<file path="config.mk">
export PLATFORM = asap7
export DESIGN_NAME = cpu_run_ctrl
export DESIGN_NICKNAME = d
export VERILOG_FILES = /design/src/rtl/cpu_run_pkg.sv /design/src/rtl/cpu_stall_det.sv /design/src/rtl/cpu_run_ctrl.sv
export SDC_FILE = /design/constraint.sdc
export NUM_CORES = 1
export LEC_CHECK = 0
export ABC_AREA = 0
export BUFFER_PORTS_ARGS = -buffer_cell BUFx3_ASAP7_75t_R
export CORE_UTILIZATION = 31
export CORNER = BC
export DETAILED_ROUTE_END_ITERATION = 10
export PLACE_DENSITY = 0.53
export SLEW_MARGIN = 30
export SYNTH_ARGS = -nofsm -noshare
export SYNTH_HDL_FRONTEND = slang
export SYNTH_SLANG_ARGS = --single-unit
</file>
<file path="constraint.sdc">
# times in ps, capacitances in fF
create_clock -name clk -period 220 [get_ports clk]
set_input_delay 0 -clock clk [delete_from_list [all_inputs] [get_ports clk]]
set_output_delay 0 -clock clk [all_outputs]
set_load 2 [all_outputs]
</file>
<file path="src/rtl/cpu_run_pkg.sv">
// Shared types and defaults for the CPU run controller.
// State encoding is fixed: IDLE=0, RESET=1, RUN=2, DONE=3.
package cpu_run_pkg;

    localparam int DEF_PC_W        = 32;
    localparam int DEF_CNT_W       = 16;
    localparam int DEF_RST_CYCLES  = 2;
    localparam int DEF_MAX_CYCLES  = 50;
    localparam int DEF_STALL_LIMIT = 4;

    localparam int RST_CNT_W   = 8;
    localparam int STALL_CNT_W = 8;

    typedef enum logic [1:0] {
        ST_IDLE  = 2'd0,
        ST_RESET = 2'd1,
        ST_RUN   = 2'd2,
        ST_DONE  = 2'd3
    } run_state_e;

    typedef struct packed {
        logic cpu_rst;
        logic cpu_en;
        logic running;
        logic done;
    } run_ctl_t;

    // Control outputs implied by a given state; registered by the caller.
    function automatic run_ctl_t ctl_for(input run_state_e s);
        run_ctl_t c;
        c = '0;
        unique case (s)
            ST_IDLE, ST_RESET: c.cpu_rst = 1'b1;
            ST_RUN: begin
                c.cpu_en  = 1'b1;
                c.running = 1'b1;
            end
            ST_DONE: c.done = 1'b1;
        endcase
        return c;
    endfunction

endpackage

</file>
<file path="src/rtl/cpu_stall_det.sv">
// PC-stall detector: flags a stall once the PC has repeated for STALL_LIMIT cycles.
// Only built when CPU_RUN_CTRL_STALL_DETECT_EN is defined.
`ifdef CPU_RUN_CTRL_STALL_DETECT_EN
module cpu_stall_det
    import cpu_run_pkg::*;
#(
    parameter int PC_W        = DEF_PC_W,
    parameter int STALL_LIMIT = DEF_STALL_LIMIT
) (
    input  logic            clk,
    input  logic            rst,
    input  logic            clr_i,
    input  logic            run_i,
    input  logic [PC_W-1:0] pc_i,
    output logic            stall,
    output logic            enable
);

    localparam logic [STALL_CNT_W-1:0] LIMIT_M1 = STALL_CNT_W'(STALL_LIMIT - 1);

    logic [PC_W-1:0]        prev_pc_q, prev_pc_d;
    logic [STALL_CNT_W-1:0] cnt_q, cnt_d;
    logic                   armed_q, armed_d;
    logic                   same;

    // cnt_q holds the number of earlier consecutive repeats, so the current
    // repeat completes the streak when cnt_q reaches STALL_LIMIT-1.
    always_comb begin
        same      = armed_q && (pc_i == prev_pc_q);
        prev_pc_d = prev_pc_q;
        armed_d   = armed_q;
        cnt_d     = cnt_q;
        stall     = 1'b0;
        if (clr_i) begin
            prev_pc_d = '0;
            armed_d   = 1'b0;
            cnt_d     = '0;
        end else if (run_i) begin
            prev_pc_d = pc_i;
            armed_d   = 1'b1;
            if (same) begin
                stall = (cnt_q >= LIMIT_M1);
                if (cnt_q != '1) begin
                    cnt_d = cnt_q + STALL_CNT_W'(1);
                end
            end else begin
                cnt_d = '0;
            end
        end
    end

    always_ff @(posedge clk or posedge rst) begin
        if (rst) begin
            prev_pc_q <= '0;
            armed_q   <= 1'b0;
            cnt_q     <= '0;
        end else begin
            prev_pc_q <= prev_pc_d;
            armed_q   <= armed_d;
            cnt_q     <= cnt_d;
        end
    end

    assign enable = armed_q;

endmodule
`endif

</file>
<file path="src/rtl/cpu_run_ctrl.sv">
// Run controller: resets a CPU, lets it run until halt/stall or cycle budget, then freezes it.
// Define CPU_RUN_CTRL_STALL_DETECT_EN to also end a run on a repeated PC.
module cpu_run_ctrl
    import cpu_run_pkg::*;
#(
    parameter int PC_W        = DEF_PC_W,
    parameter int CNT_W       = DEF_CNT_W,
    parameter int RST_CYCLES  = DEF_RST_CYCLES,
    parameter int MAX_CYCLES  = DEF_MAX_CYCLES,
    parameter int STALL_LIMIT = DEF_STALL_LIMIT
) (
    input  logic             clk,
    input  logic             rst,
    input  logic             start,
    input  logic [PC_W-1:0]  cpu_pc,
    input  logic             cpu_halt,
    output logic             cpu_rst,
    output logic             cpu_en,
    output logic             running,
    output logic             done,
    output logic             halted,
    output logic             timeout,
    output logic [CNT_W-1:0] cycle_count,
    output logic [PC_W-1:0]  last_pc
);

    localparam logic [RST_CNT_W-1:0] RST_LAST = RST_CNT_W'(RST_CYCLES - 1);
    localparam logic [CNT_W-1:0]     MAX_C    = CNT_W'(MAX_CYCLES);

    run_state_e           state_q, state_d;
    run_ctl_t             ctl_q, ctl_d;
    logic [RST_CNT_W-1:0] rst_cnt_q, rst_cnt_d;
    logic [CNT_W-1:0]     cnt_q, cnt_d;
    logic [PC_W-1:0]      last_pc_q, last_pc_d;
    logic                 halted_q, halted_d;
    logic                 timeout_q, timeout_d;
    logic                 enter_reset;
    logic                 stall_hit;

    assign enter_reset = start && ((state_q == ST_IDLE) || (state_q == ST_DONE));

`ifdef CPU_RUN_CTRL_STALL_DETECT_EN
    logic stall;
    logic det_en;

    cpu_stall_det #(
        .PC_W        (PC_W),
        .STALL_LIMIT (STALL_LIMIT)
    ) u_stall_det (
        .clk    (clk),
        .rst    (rst),
        .clr_i  (enter_reset),
        .run_i  (state_q == ST_RUN),
        .pc_i   (cpu_pc),
        .stall  (stall),
        .enable (det_en)
    );

    assign stall_hit = stall & det_en;
`else
    logic unused_stall_cfg;
    assign unused_stall_cfg = ^(STALL_CNT_W'(STALL_LIMIT));
    assign stall_hit        = 1'b0;
`endif

    always_comb begin
        state_d   = state_q;
        rst_cnt_d = rst_cnt_q;
        cnt_d     = cnt_q;
        last_pc_d = last_pc_q;
        halted_d  = halted_q;
        timeout_d = timeout_q;
        unique case (state_q)
            ST_IDLE, ST_DONE: begin
                if (enter_reset) begin
                    state_d   = ST_RESET;
                    rst_cnt_d = '0;
                    cnt_d     = '0;
                    last_pc_d = '0;
                    halted_d  = 1'b0;
                    timeout_d = 1'b0;
                end
            end
            ST_RESET: begin
                if (rst_cnt_q == RST_LAST) begin
                    state_d = ST_RUN;
                end else begin
                    rst_cnt_d = rst_cnt_q + RST_CNT_W'(1);
                end
            end
            ST_RUN: begin
                last_pc_d = cpu_pc;
                if (cnt_q < MAX_C) begin
                    cnt_d = cnt_q + CNT_W'(1);
                end
                // Halt wins over budget exhaustion in the same cycle.
                if (cpu_halt || stall_hit) begin
                    state_d  = ST_DONE;
                    halted_d = 1'b1;
                end else if (cnt_d == MAX_C) begin
                    state_d   = ST_DONE;
                    timeout_d = 1'b1;
                end
            end
        endcase
        ctl_d = ctl_for(state_d);
    end

    always_ff @(posedge clk or posedge rst) begin
        if (rst) begin
            state_q   <= ST_IDLE;
            ctl_q     <= ctl_for(ST_IDLE);
            rst_cnt_q <= '0;
            cnt_q     <= '0;
            last_pc_q <= '0;
            halted_q  <= 1'b0;
            timeout_q <= 1'b0;
        end else begin
            state_q   <= state_d;
            ctl_q     <= ctl_d;
            rst_cnt_q <= rst_cnt_d;
            cnt_q     <= cnt_d;
            last_pc_q <= last_pc_d;
            halted_q  <= halted_d;
            timeout_q <= timeout_d;
        end
    end

    assign cpu_rst     = ctl_q.cpu_rst;
    assign cpu_en      = ctl_q.cpu_en;
    assign running     = ctl_q.running;
    assign done        = ctl_q.done;
    assign halted      = halted_q;
    assign timeout     = timeout_q;
    assign cycle_count = cnt_q;
    assign last_pc     = last_pc_q;

endmodule
</file>
==> qor.yml, run 1 <==
floorplanning:
  initial_utilization_pct: 31.65
  floorplan.core_area_um2: 136.0
  boundaryPins: 90
  rows: 43
  floorplan.die.width_um: 13.79
  fp.dieArea_um2: 190.0
  die_height_um: 13.79
sta:
  setup_total_negative_slack_ps: 0
  timing.final.hold_violations: 0
  worst-slew-pin-transition_ps: 137.3
  final.setup_skew_ps: 2.367
  timing.final.crit_share_pct: 89.23
  finalSetupViolCount: 0
  grt_setup_unrepaired: "false"
  layout_setup_ws_ps: 23.69
  timing.max_slew.rel_slack_pct: 57.10
  final-max-slew-violation-count: 0
  finalWorstPathRequiredPeriod_ps: 196.3
  achievable-frequency_mhz: 5094
detailed_routing:
  via_count: 3734
  antenna_left: 0
  detailedRoute.firstPassIterationCount: 4
  post_detailed_routing_wire_length_um: 1010
  wl_per_cell_um: 1.598
  first_iter_violations: 93
  average_via_count_per_standard_cell: 5.908
  remaining_drc_errors: 0
cts:
  htree_levels: 3
  ctsRootBufferMaster: "BUFx4"
  postCtsSetupRepairBufs: 0
  worstSkewPairLatency_ps: 45
  clock_tree_from_tritoncts: "built"
  clock_tree.buffer_depth: 2
  clk_pin_slew_worst_paths_ps: 15
  postCtsResizedCells: 0
  cts_sink_count: 63
  cts_made_buffers: 9
power:
  total_leakage_power_uw: 0.03218
  worst_ir_drop_vdd_mv: 9.438
  power-per-cell-area_mw_per_mm2: 32670
critical_path:
  timing.critical_path.slowest_cell_delay_ps: 49
  rr_startpoint: "cycle_count[15]"
  critPathKind: "reg2reg"
  cp-start-kind: "register"
  startpoint: "cycle_count[15]"
  critPathCaptureType: "register"
  critical_path_at_ps: 228
  cp_top_family: "simple AND/OR/NAND/NOR gates"
  critical_path.n_buffers_inverters: 0
  crit_path_cell_trace: "AND4x1 > AND3x1 > AND5x1 > OA211x2 > OA21x2"
  slowest_stage: "DFFASRHQNx1"
  critical_path_required_ps: 252
  timing.critical_path.fanout_max: 5
grt:
  grt_pass1_vias: 3457
  grt_first_pass_wirelength_um: 1659
  grt.total_usage_pct: 6.599
  grt_remaining_overflow: 0
  grt_max_degree: 40
place:
  dp_hpwl_um: 671.5
  io_buffers: 89
  dpl_worst_slack_ps: 25.59
  place.detailed.instances: 514
  gp_routability_congestion: 0.5394
final_layout:
  final-instance-count-excl-fill: 632
  fillerInstances: 708
  final_nets: 577
  antennaDiodeCount: 0
  layout-drive-gt1-share_pct: 45.97
  finish.utilization_pct: 47.77
  layout-area-overhead-vs-synth_pct: 50.93
synth:
  synthesis.instances: 286
  synth.yosys.warnings: 1
  async_s_r_ff_share_synth_pct: 100.0
  synth-seq-cells: 63
  synth.avg_cell_area_um2: 0.1505
  synth_area_um2: 43.06
  yosysTopAreaCell: "DFFASRHQNx1"
  synth-seq-area-share_pct: 55.47
  yosysMostFrequentCell: "INVx1"
  synthDominantCellAreaShare_pct: 55.47
  post_synth_most_frequent_cells: "66 x INVx1, 63 x DFFASRHQNx1, 33 x AO32x1, 16 x AO21x1, 13 x NOR2x1"
  synth_top_cells_by_area: "DFFASRHQNx1 55%, AO32x1 8.9%, INVx1 6.7%"
  synth_ff_type: "DFFASRHQNx1"
  synth.distinct_cells: 36
outcome:
  outcome: "finished clean"
hold_path:
  hold_start: "start"
  timing.hold.worst.class: "in2reg"
flow_run:
  cap_violations: 0
metal layers:
metal	vias up	GRT usage (%)	wire, µm
M4	41	2.133	102
M6	0	0	0
M5	0	2.421	37
M3	244	11.80	448
M2	2020	16.24	421
M7	-	0	0
M1	1429	-	-
where the power goes:
part	internal (µW)	switching [µW]	total, µW
clock network	227	151	378
registers	578	74.3	652
logic	558	535	1090
total	1360	760	2120
registers in the layout (all words and copies together), names as in the netlist:
register / flops
state_q: 2
rst_cnt_q: 8
cpu_rst: 1
cpu_en: 1
cycle_count: 16
timeout: 1
last_pc: 32
halted: 1
done: 1
area by class of cell:
cell class	instances	area (µm²)	area share (%)
Clock buffer	15	1.983	3.051
Timing Repair Buffer	198	16.01	24.64
Inverter	68	3.149	4.846
Multi-Input combinational cell	138	14.62	22.50
Tap cell	86	2.508	3.859
Sequential cell	63	23.88	36.75
Tie cell	63	2.756	4.241
Clock inverter	1	0.07290	0.1122
path summary, 6_finish.rpt:
kind	endpoint	slack (ps)	cells after the start
setup / recovery	done	24	5
max in group asynchronous	last_pc[21]	139	5
setup reg to reg	done	24	5
hold reg to reg	cycle_count[10]	43	1
hold / removal	timeout	2	5
min in group asynchronous	last_pc[10]	3	4
stage by stage:
stage,hold WS [ps],cell area (µm²),total power (µW)
floorplan,6.553,45.77,1330
global placement,17.44,55.49,1602
detailed placement,17.60,55.49,1604
CTS,0.8237,64.98,2130
global route,1.710,64.98,2202
finish,2.085,64.98,2123
worst min-delay path, stage by stage:
cell    delay (ps)
BUFx2           10
BUFx3           12
AND3x1          19
INVx1            7
OA21x2          12
cell families after synthesis:
family / synth area share (%)
buf+inv: 10.46
compound gates: 19.64
simple gates: 14.02
flops: 55.47
fa+ha+maj: 0.3048
other cells: 0.1016
cells in the final DEF, fill, tap and decap left out, drive strengths merged, types with 2 or more instances in the layout:
cell type    n
AND5         2
DFFASRHQN   63
BUF        213
AO221        3
OR4          3
AO32        33
TIEHI       63
AND3        12
OA31         2
NAND2        5
AND2         8
OR5          2
NOR2        13
OA21         6
AND4         5
AO21        16
AOI21        2
OR3          6
OA211        7
OR2          5
INV         69
OAI21        3
timing repair:
| action | in CTS | in global routing |
|---|---|---|
| setup endpoints to repair | 0 | 0 |
| hold endpoints to repair | 81 | 0 |
| hold buffers | 102 | 0 |
(Power assumes the default switching activity.)
==> inputs of run 2 (changes only) <==
--- a/config.mk
+++ b/config.mk
@@ -5,7 +5,7 @@
 export SDC_FILE = /design/constraint.sdc
 export NUM_CORES = 1
 export LEC_CHECK = 0
-export ABC_AREA = 0
+export ABC_AREA = 1
 export BUFFER_PORTS_ARGS = -buffer_cell BUFx3_ASAP7_75t_R
 export CORE_UTILIZATION = 31
 export CORNER = BC
==> qor.yml, run 2 <==
final_layout:
  layout-area-overhead-vs-synth_pct: 54.01
  antennaDiodeCount: 0  # unchanged
  layout-drive-gt1-share_pct: 46.58  # +0.61 points
  layout.cells.most_common_list: "129 x BUFx3, 104 x BUFx2, 68 x INVx1, 63 x DFFASRHQNx1, 63 x TIEHIx1"
  multiInputGateArea_um2: 17.85  # +22%
  final_nets: 646  # +12%
  largest_register_ff_count: 32  # unchanged
  most_common_library_cell_in_the_layout_ignoring_fill_and_taps: "BUFx3"
  final-seq-area_um2: 23.88  # unchanged
  final-instance-count-excl-fill: 704  # +11%
  fillerInstances: 786  # +11%
sta:
  timing.max_slew.rel_slack_pct: 78.79  # +22 points
  finalWorstPathRequiredPeriod_ps: 219.9  # +23.56 ps
  worst-slew-pin-transition_ps: 67.87  # -69.42 ps
  finalSetupViolCount: 0  # unchanged
  timing.final.hold_violations: 0  # unchanged
  timing.final.crit_share_pct: 99.94  # +11 points
  final.setup_skew_ps: 3.008  # +0.6416 ps
  hold-worst-slack_ps: 4.136  # +2.051 ps
  grt_setup_unrepaired: "true"
  final-max-slew-violation-count: 0  # unchanged
  layout_setup_ws_ps: 0.1250  # -23.56 ps
  achievable-frequency_mhz: 4548  # -11%
critical_path:
  reg2reg_path_depth: 12  # +7
  cpMostUsedCell: "OAI21x1"
  critical_path_at_ps: 252  # +24 ps
  critical_path_required_ps: 252  # about the same
  cp-start-kind: "register"
  slowest_stage: "DFFASRHQNx1"
  reg2reg_slack_ps: 0.1  # -24 ps
  timing.critical_path.slowest_cell_delay_ps: 44  # -5 ps
  critPathKind: "reg2reg"
  critPathCaptureType: "register"
  timing.critical_path.fanout_max: 6  # +1
  crit_path_cell_trace: "BUFx3 > NAND2x1 > NOR2x1 > OAI21x1 > BUFx3 > NOR3x1 > OAI21x1 > NOR2x1 > NAND3x1 > AOI21x1 > BUFx6f > OAI21x1"
synth:
  post_synth_most_frequent_cells: "71 x INVx1, 63 x DFFASRHQNx1, 37 x AO32x1, 31 x NOR2x1, 19 x OAI21x1"
  synth.avg_cell_area_um2: 0.1455  # -3.4%
  synth-seq-area-share_pct: 51.46  # -4.0 points
  synth.distinct_cells: 28  # -22%
  synthesis.instances: 319  # +12%
  synth-seq-cells: 63  # unchanged
  synth_top_cells_by_area: "DFFASRHQNx1 51%, AO32x1 9.3%, INVx1 6.7%"
  yosysMostFrequentCell: "INVx1"
  async_s_r_ff_share_synth_pct: 100.0  # unchanged
  synthDominantCellAreaShare_pct: 51.46  # -4.0 points
  synth_ff_type: "DFFASRHQNx1"
  synth_area_um2: 46.41  # +7.8%
  synth.yosys.warnings: 1  # unchanged
  yosysTopAreaCell: "DFFASRHQNx1"
floorplanning:
  floorplan.die.width_um: 14.24  # +3.3%
  fp.dieArea_um2: 202.6  # +6.6%
  rows: 45  # +4.7%
  floorplan.core_area_um2: 148.3  # +9.0%
  boundaryPins: 90  # unchanged
  die_height_um: 14.24  # +3.3%
  initial_utilization_pct: 31.30  # -0.35 points
cts:
  cts_sink_count: 63  # unchanged
  worstSkewPairLatency_ps: 46  # about the same
  ctsRootBufferMaster: "BUFx4"
  htree_levels: 3  # unchanged
  cts_made_buffers: 9  # unchanged
  clk_pin_slew_worst_paths_ps: 16  # about the same
  clock_tree_from_tritoncts: "built"
  clock_tree.buffer_depth: 2  # unchanged
hold_path:
  timing.hold.worst_path_depth: 5  # unchanged
  timing.hold.worst.class: "in2reg"
detailed_routing:
  detailedRoute.firstPassIterationCount: 4  # unchanged
  remaining_drc_errors: 0  # unchanged
  average_via_count_per_standard_cell: 5.564  # -5.8%
  wirelength_m2_um: 414  # -1.7%
  first_iter_violations: 119  # +28%
  dr_wl_m3_um: 481  # +7.4%
  post_detailed_routing_wire_length_um: 1063  # +5.2%
  m4WireLength_um: 126  # +24%
  wl_per_cell_um: 1.510  # -5.5%
  antenna_left: 0  # unchanged
  via_count: 3917  # +4.9%
grt:
  grt_max_degree: 37  # -7.5%
  grt.total_usage_pct: 6.786  # +0.19 points
  grt_first_pass_wirelength_um: 1716  # +3.4%
  grt_remaining_overflow: 0  # unchanged
  grt_pass1_vias: 3656  # +5.8%
power:
  worst_ir_drop_vdd_mv: 5.766  # -39%
  total_leakage_power_uw: 0.03975  # +24%
  power-per-cell-area_mw_per_mm2: 26270  # -20%
  total_power_uw: 1877  # -12%
place:
  place.detailed.instances: 576  # +12%
  gp_routability_congestion: 0.5431  # +0.69%
  dpl_worst_slack_ps: -2.533  # -28.12 ps
  dp_hpwl_um: 743.9  # +11%
  io_buffers: 89  # unchanged
flow_run:
  cap_violations: 0  # unchanged
outcome:
  outcome: "finished clean"
-- run 2: changes by cell type in the layout (fill, tap and decap cells not counted), sizes merged, moves of 7 or more --
cell / before / now
BUF: 213 / 247
NOR2: 13 / 34
NAND2: 5 / 22
OAI21: 3 / 19
INV: 69 / 79
AO21: 16 / 7
AOI21: 2 / 10
OA211: 7 / 0
XOR2: 0 / 7
-- run 2: repair_timing --
action,CTS,global route
pin swaps,6,9
endpoints found under the setup margin,8,12
resized for setup,0,2
endpoints found under the hold margin,57,0
hold buffers,103,0
setup buffers,4,6
-- run 2: per-layer routing --
metal | track usage, % | up-vias
M4 | 2.835 | 47
M6 | 0 | 0
M3 | 12.73 | 252
M7 | 0 | -
M5 | 2.706 | 2
M2 | 15.18 | 2066
M1 | - | 1550
-- run 2: critical path, delay by kind of cell, from the launching register on --
kind	cells	cell delay (ps)
AO/OA/AOI/OAI	4	49
AND/OR/NAND/NOR	5	57
buffers and inverters	3	53
flip-flops	1	44
-- run 2: layout make-up --
type	count	area share (%)
Sequential cell	63	33.41
Timing Repair Buffer	234	26.70
Multi-Input combinational cell	162	24.97
Inverter	77	4.957
Tie cell	63	3.856
Tap cell	90	3.672
Clock buffer	13	2.203
Clock inverter	2	0.2244
-- run 2: path summary, 6_finish.rpt --
check,startpoint,end
min in group asynchronous,rst,rst_cnt_q[2]
min,cpu_pc[25],last_pc[25]
max in group asynchronous,rst,cpu_rst
max reg2reg,cycle_count[1],rst_cnt_q[4]
min reg2reg,rst_cnt_q[6],rst_cnt_q[6]
max,cycle_count[1],rst_cnt_q[4]
-- run 2: cell families after synthesis --
logic type / after synthesis / synth area share, %
xor gates and xnor gates: 8 / 2.828
other: 1 / 0.09425
AOI/OAI and AO/OA: 76 / 18.57
and+or+nand+nor: 78 / 16.81
DFF: 63 / 51.46
buffers and inverters: 93 / 10.24
-- run 2: stage by stage --
step	util [%]	instance area (µm²)	setup TNS, ps
floorplan	-	49.19	-25.85
global placement	41.33	61.28	-1.036
CTS	47.80	70.87	-0.4533
global route	48.20	71.47	-65.02
detailed placement	41.33	61.28	-3.210
finish	48.20	71.47	0
-- run 2: report_power, final --
group | leakage, µW | internal (µW) | switching [µW]
Clock | 0.00138 | 179 | 154
Combinational | 0.0318 | 446 | 493
Sequential | 0.00654 | 545 | 60.9
Total | 0.0398 | 1170 | 708
==> inputs of run 3 (changes only) <==
--- a/config.mk
+++ b/config.mk
@@ -7,6 +7,7 @@
 export LEC_CHECK = 0
 export ABC_AREA = 1
 export BUFFER_PORTS_ARGS = -buffer_cell BUFx3_ASAP7_75t_R
+export CORE_ASPECT_RATIO = 0.6
 export CORE_UTILIZATION = 31
 export CORNER = BC
 export DETAILED_ROUTE_END_ITERATION = 10
==> qor.yml, run 3 (synthesis gave the netlist of run 2 again) <==
outcome:
  outcome: "finished, violations left"
  failed_checks: "negative setup slack"
critical_path:
  critical_path_required_ps: 252  # about the same
  critPathKind: "reg2reg"
  critical_path_at_ps: 257  # +6 ps
  cp-start-kind: "register"
  critPathCaptureType: "register"
  timing.critical_path.fanout_max: 6  # unchanged
power:
  total_power_uw: 1942  # +3.4%
  netSwitchingFraction_pct: 38.38  # +0.67 points
  total_leakage_power_uw: 0.04013  # +0.95%
  power-per-cell-area_mw_per_mm2: 27440  # +4.5%
  p_seq_share_pct: 31.5  # -0.8 points
  internal_power_uw: 1196  # +2.3%
  combinationalPowerShare_pct: 52.2  # +2.2 points
  clkPwrFrac_pct: 16.3  # -1.4 points
  p_switching_uw: 745.2  # +5.3%
  worst_ir_drop_vdd_mv: 6.472  # +12%
sta:
  timing.final.hold_violations: 0  # unchanged
  worst-slew-pin-transition_ps: 123.8  # +55.92 ps
  timing.max_slew.rel_slack_pct: 61.31  # -17 points
  final.setup_skew_ps: 2.985  # -0.02277 ps
  timing.final.crit_share_pct: 102.2  # +2.3 points
  grt_setup_unrepaired: "true"
  final-max-slew-violation-count: 0  # unchanged
  finalSetupViolCount: 9  # +9
  achievable-frequency_mhz: 4446  # -2.2%
  layout_setup_ws_ps: -4.904  # -5.029 ps
  hold-worst-slack_ps: 2.757  # -1.378 ps
  finalWorstPathRequiredPeriod_ps: 224.9  # +5.029 ps
flow_run:
  cap_violations: 0  # unchanged
place:
  place.detailed.instances: 557  # -3.3%
  io_buffers: 89  # unchanged
  dpl_cell_area_um2: 61.02  # -0.43%
  dp_hpwl_um: 787.8  # +5.9%
  gp_routability_congestion: 0.5454  # +0.42%
final_layout:
  layout.cells.most_common_list: "125 x BUFx3, 105 x BUFx2, 68 x INVx1, 63 x DFFASRHQNx1, 63 x TIEHIx1"
  most_common_library_cell_in_the_layout_ignoring_fill_and_taps: "BUFx3"
  layout-area-overhead-vs-synth_pct: 52.50
  final_area_um2: 70.77  # -0.98%
  final_nets: 645  # -0.15%
  antennaDiodeCount: 0  # unchanged
  fillerInstances: 795  # +1.1%
  layout-drive-gt1-share_pct: 46.42  # -0.16 points
  final-instance-count-excl-fill: 682  # -3.1%
  largest_register_ff_count: 32  # unchanged
detailed_routing:
  via_count: 3972  # +1.4%
  average_via_count_per_standard_cell: 5.824  # +4.7%
  wl_per_cell_um: 1.603  # +6.1%
  post_detailed_routing_wire_length_um: 1093  # +2.8%
  remaining_drc_errors: 0  # unchanged
  antenna_left: 0  # unchanged
  detailedRoute.firstPassIterationCount: 2  # -2
  first_iter_violations: 85  # -29%
grt:
  grt.total_usage_pct: 6.745  # -0.040 points
  grt_pass1_vias: 3799  # +3.9%
  grt_first_pass_wirelength_um: 1812  # +5.6%
  grt_remaining_overflow: 0  # unchanged
  grt_max_degree: 37  # unchanged
cts:
  worstSkewPairLatency_ps: 46  # about the same
  clk_pin_slew_worst_paths_ps: 17  # +2 ps
  clock_tree_from_tritoncts: "built"
  clock_tree.buffer_depth: 2  # unchanged
  htree_levels: 3  # unchanged
  ctsRootBufferMaster: "BUFx4"
  cts_made_buffers: 9  # unchanged
  cts_sink_count: 63  # unchanged
floorplanning:
  die_height_um: 11.48  # -19%
  rows: 34  # -24%
  fp.dieArea_um2: 204.2  # +0.79%
  initial_utilization_pct: 32.06  # +0.76 points
  floorplan.die.width_um: 17.80  # +25%
  boundaryPins: 90  # unchanged
  floorplan.core_area_um2: 144.8  # -2.4%
hold_path:
  timing.hold.worst.class: "in2reg"
-- run 3: layer usage --
metal | GRT usage [%] | routed length [µm] | vias up
M6 | 0 | 0 | 0
M2 | 16.46 | 462 | 2161
M4 | 2.831 | 95 | 57
M5 | 1.928 | 45 | 0
M3 | 12.07 | 489 | 207
M7 | 0 | 0 | -
M1 | - | - | 1547
-- run 3: cell type report --
type	count	area (µm²)	share of cell area [%]
tie cells	63	2.756	3.894
repair buffers	233	19.17	27.09
inverters	77	3.543	5.006
multi-input cells	162	17.79	25.13
clock buffers	12	1.298	1.834
flip-flops and latches	63	23.88	33.75
well taps	68	1.983	2.802
clock inverters	4	0.3499	0.4944
-- run 3: path summary, 6_finish.rpt --
| kind | cells past startpoint | slack (ps) | to | from |
|---|---|---|---|---|
| setup reg to reg | 11 | -5 | rst_cnt_q[5] | cycle_count[1] |
| hold reg to reg | 1 | 40 | rst_cnt_q[3] | rst_cnt_q[3] |
| min in group asynchronous | 5 | 8 | last_pc[20] | rst |
| max in group asynchronous | 6 | 148 | cycle_count[0] | rst |
| hold / removal | 5 | 3 | last_pc[24] | cpu_pc[24] |
| setup / recovery | 11 | -5 | rst_cnt_q[5] | cycle_count[1] |
-- run 3: stage by stage --
stage / setup TNS (ps) / util [%] / setup slack, ps
final: -37.54 / 48.89 / -4.904
after global routing: -107.3 / 48.89 / -14.69
after CTS: -30.29 / 48.70 / -5.278
after detailed placement: -32.90 / 42.15 / -5.439
after global placement: -15.80 / 42.15 / -2.916
after floorplan: -25.85 / - / -6.430
-- run 3: what timing repair did --
item,in CTS,in global routing
setup endpoints to repair,8,41
hold buffers,103,0
resized for setup,0,1
setup buffers,3,4
hold endpoints to repair,69,0
cloned,0,0
pin swaps,6,8
-- run 3: power groups by stage --
stage	clock network (µW)	logic, µW	registers (µW)
final	317	1010	612
after floorplan	0	579	618
after global routing	334	1060	620
after global placement	0	855	622
after detailed placement	0	860	622
after CTS	323	1010	613
-- run 3: worst max-delay path, cell delays in order, from the launching register on --
cell         delay, ps
DFFASRHQNx1         58
INVx3               11
NAND2x2             11
NOR2x2              13
XOR2x2              26
NOR2x1               9
OAI21x1             11
NOR2x1              10
NAND3x1             16
AOI21x1             15
BUFx6f              19
OAI21x1              9
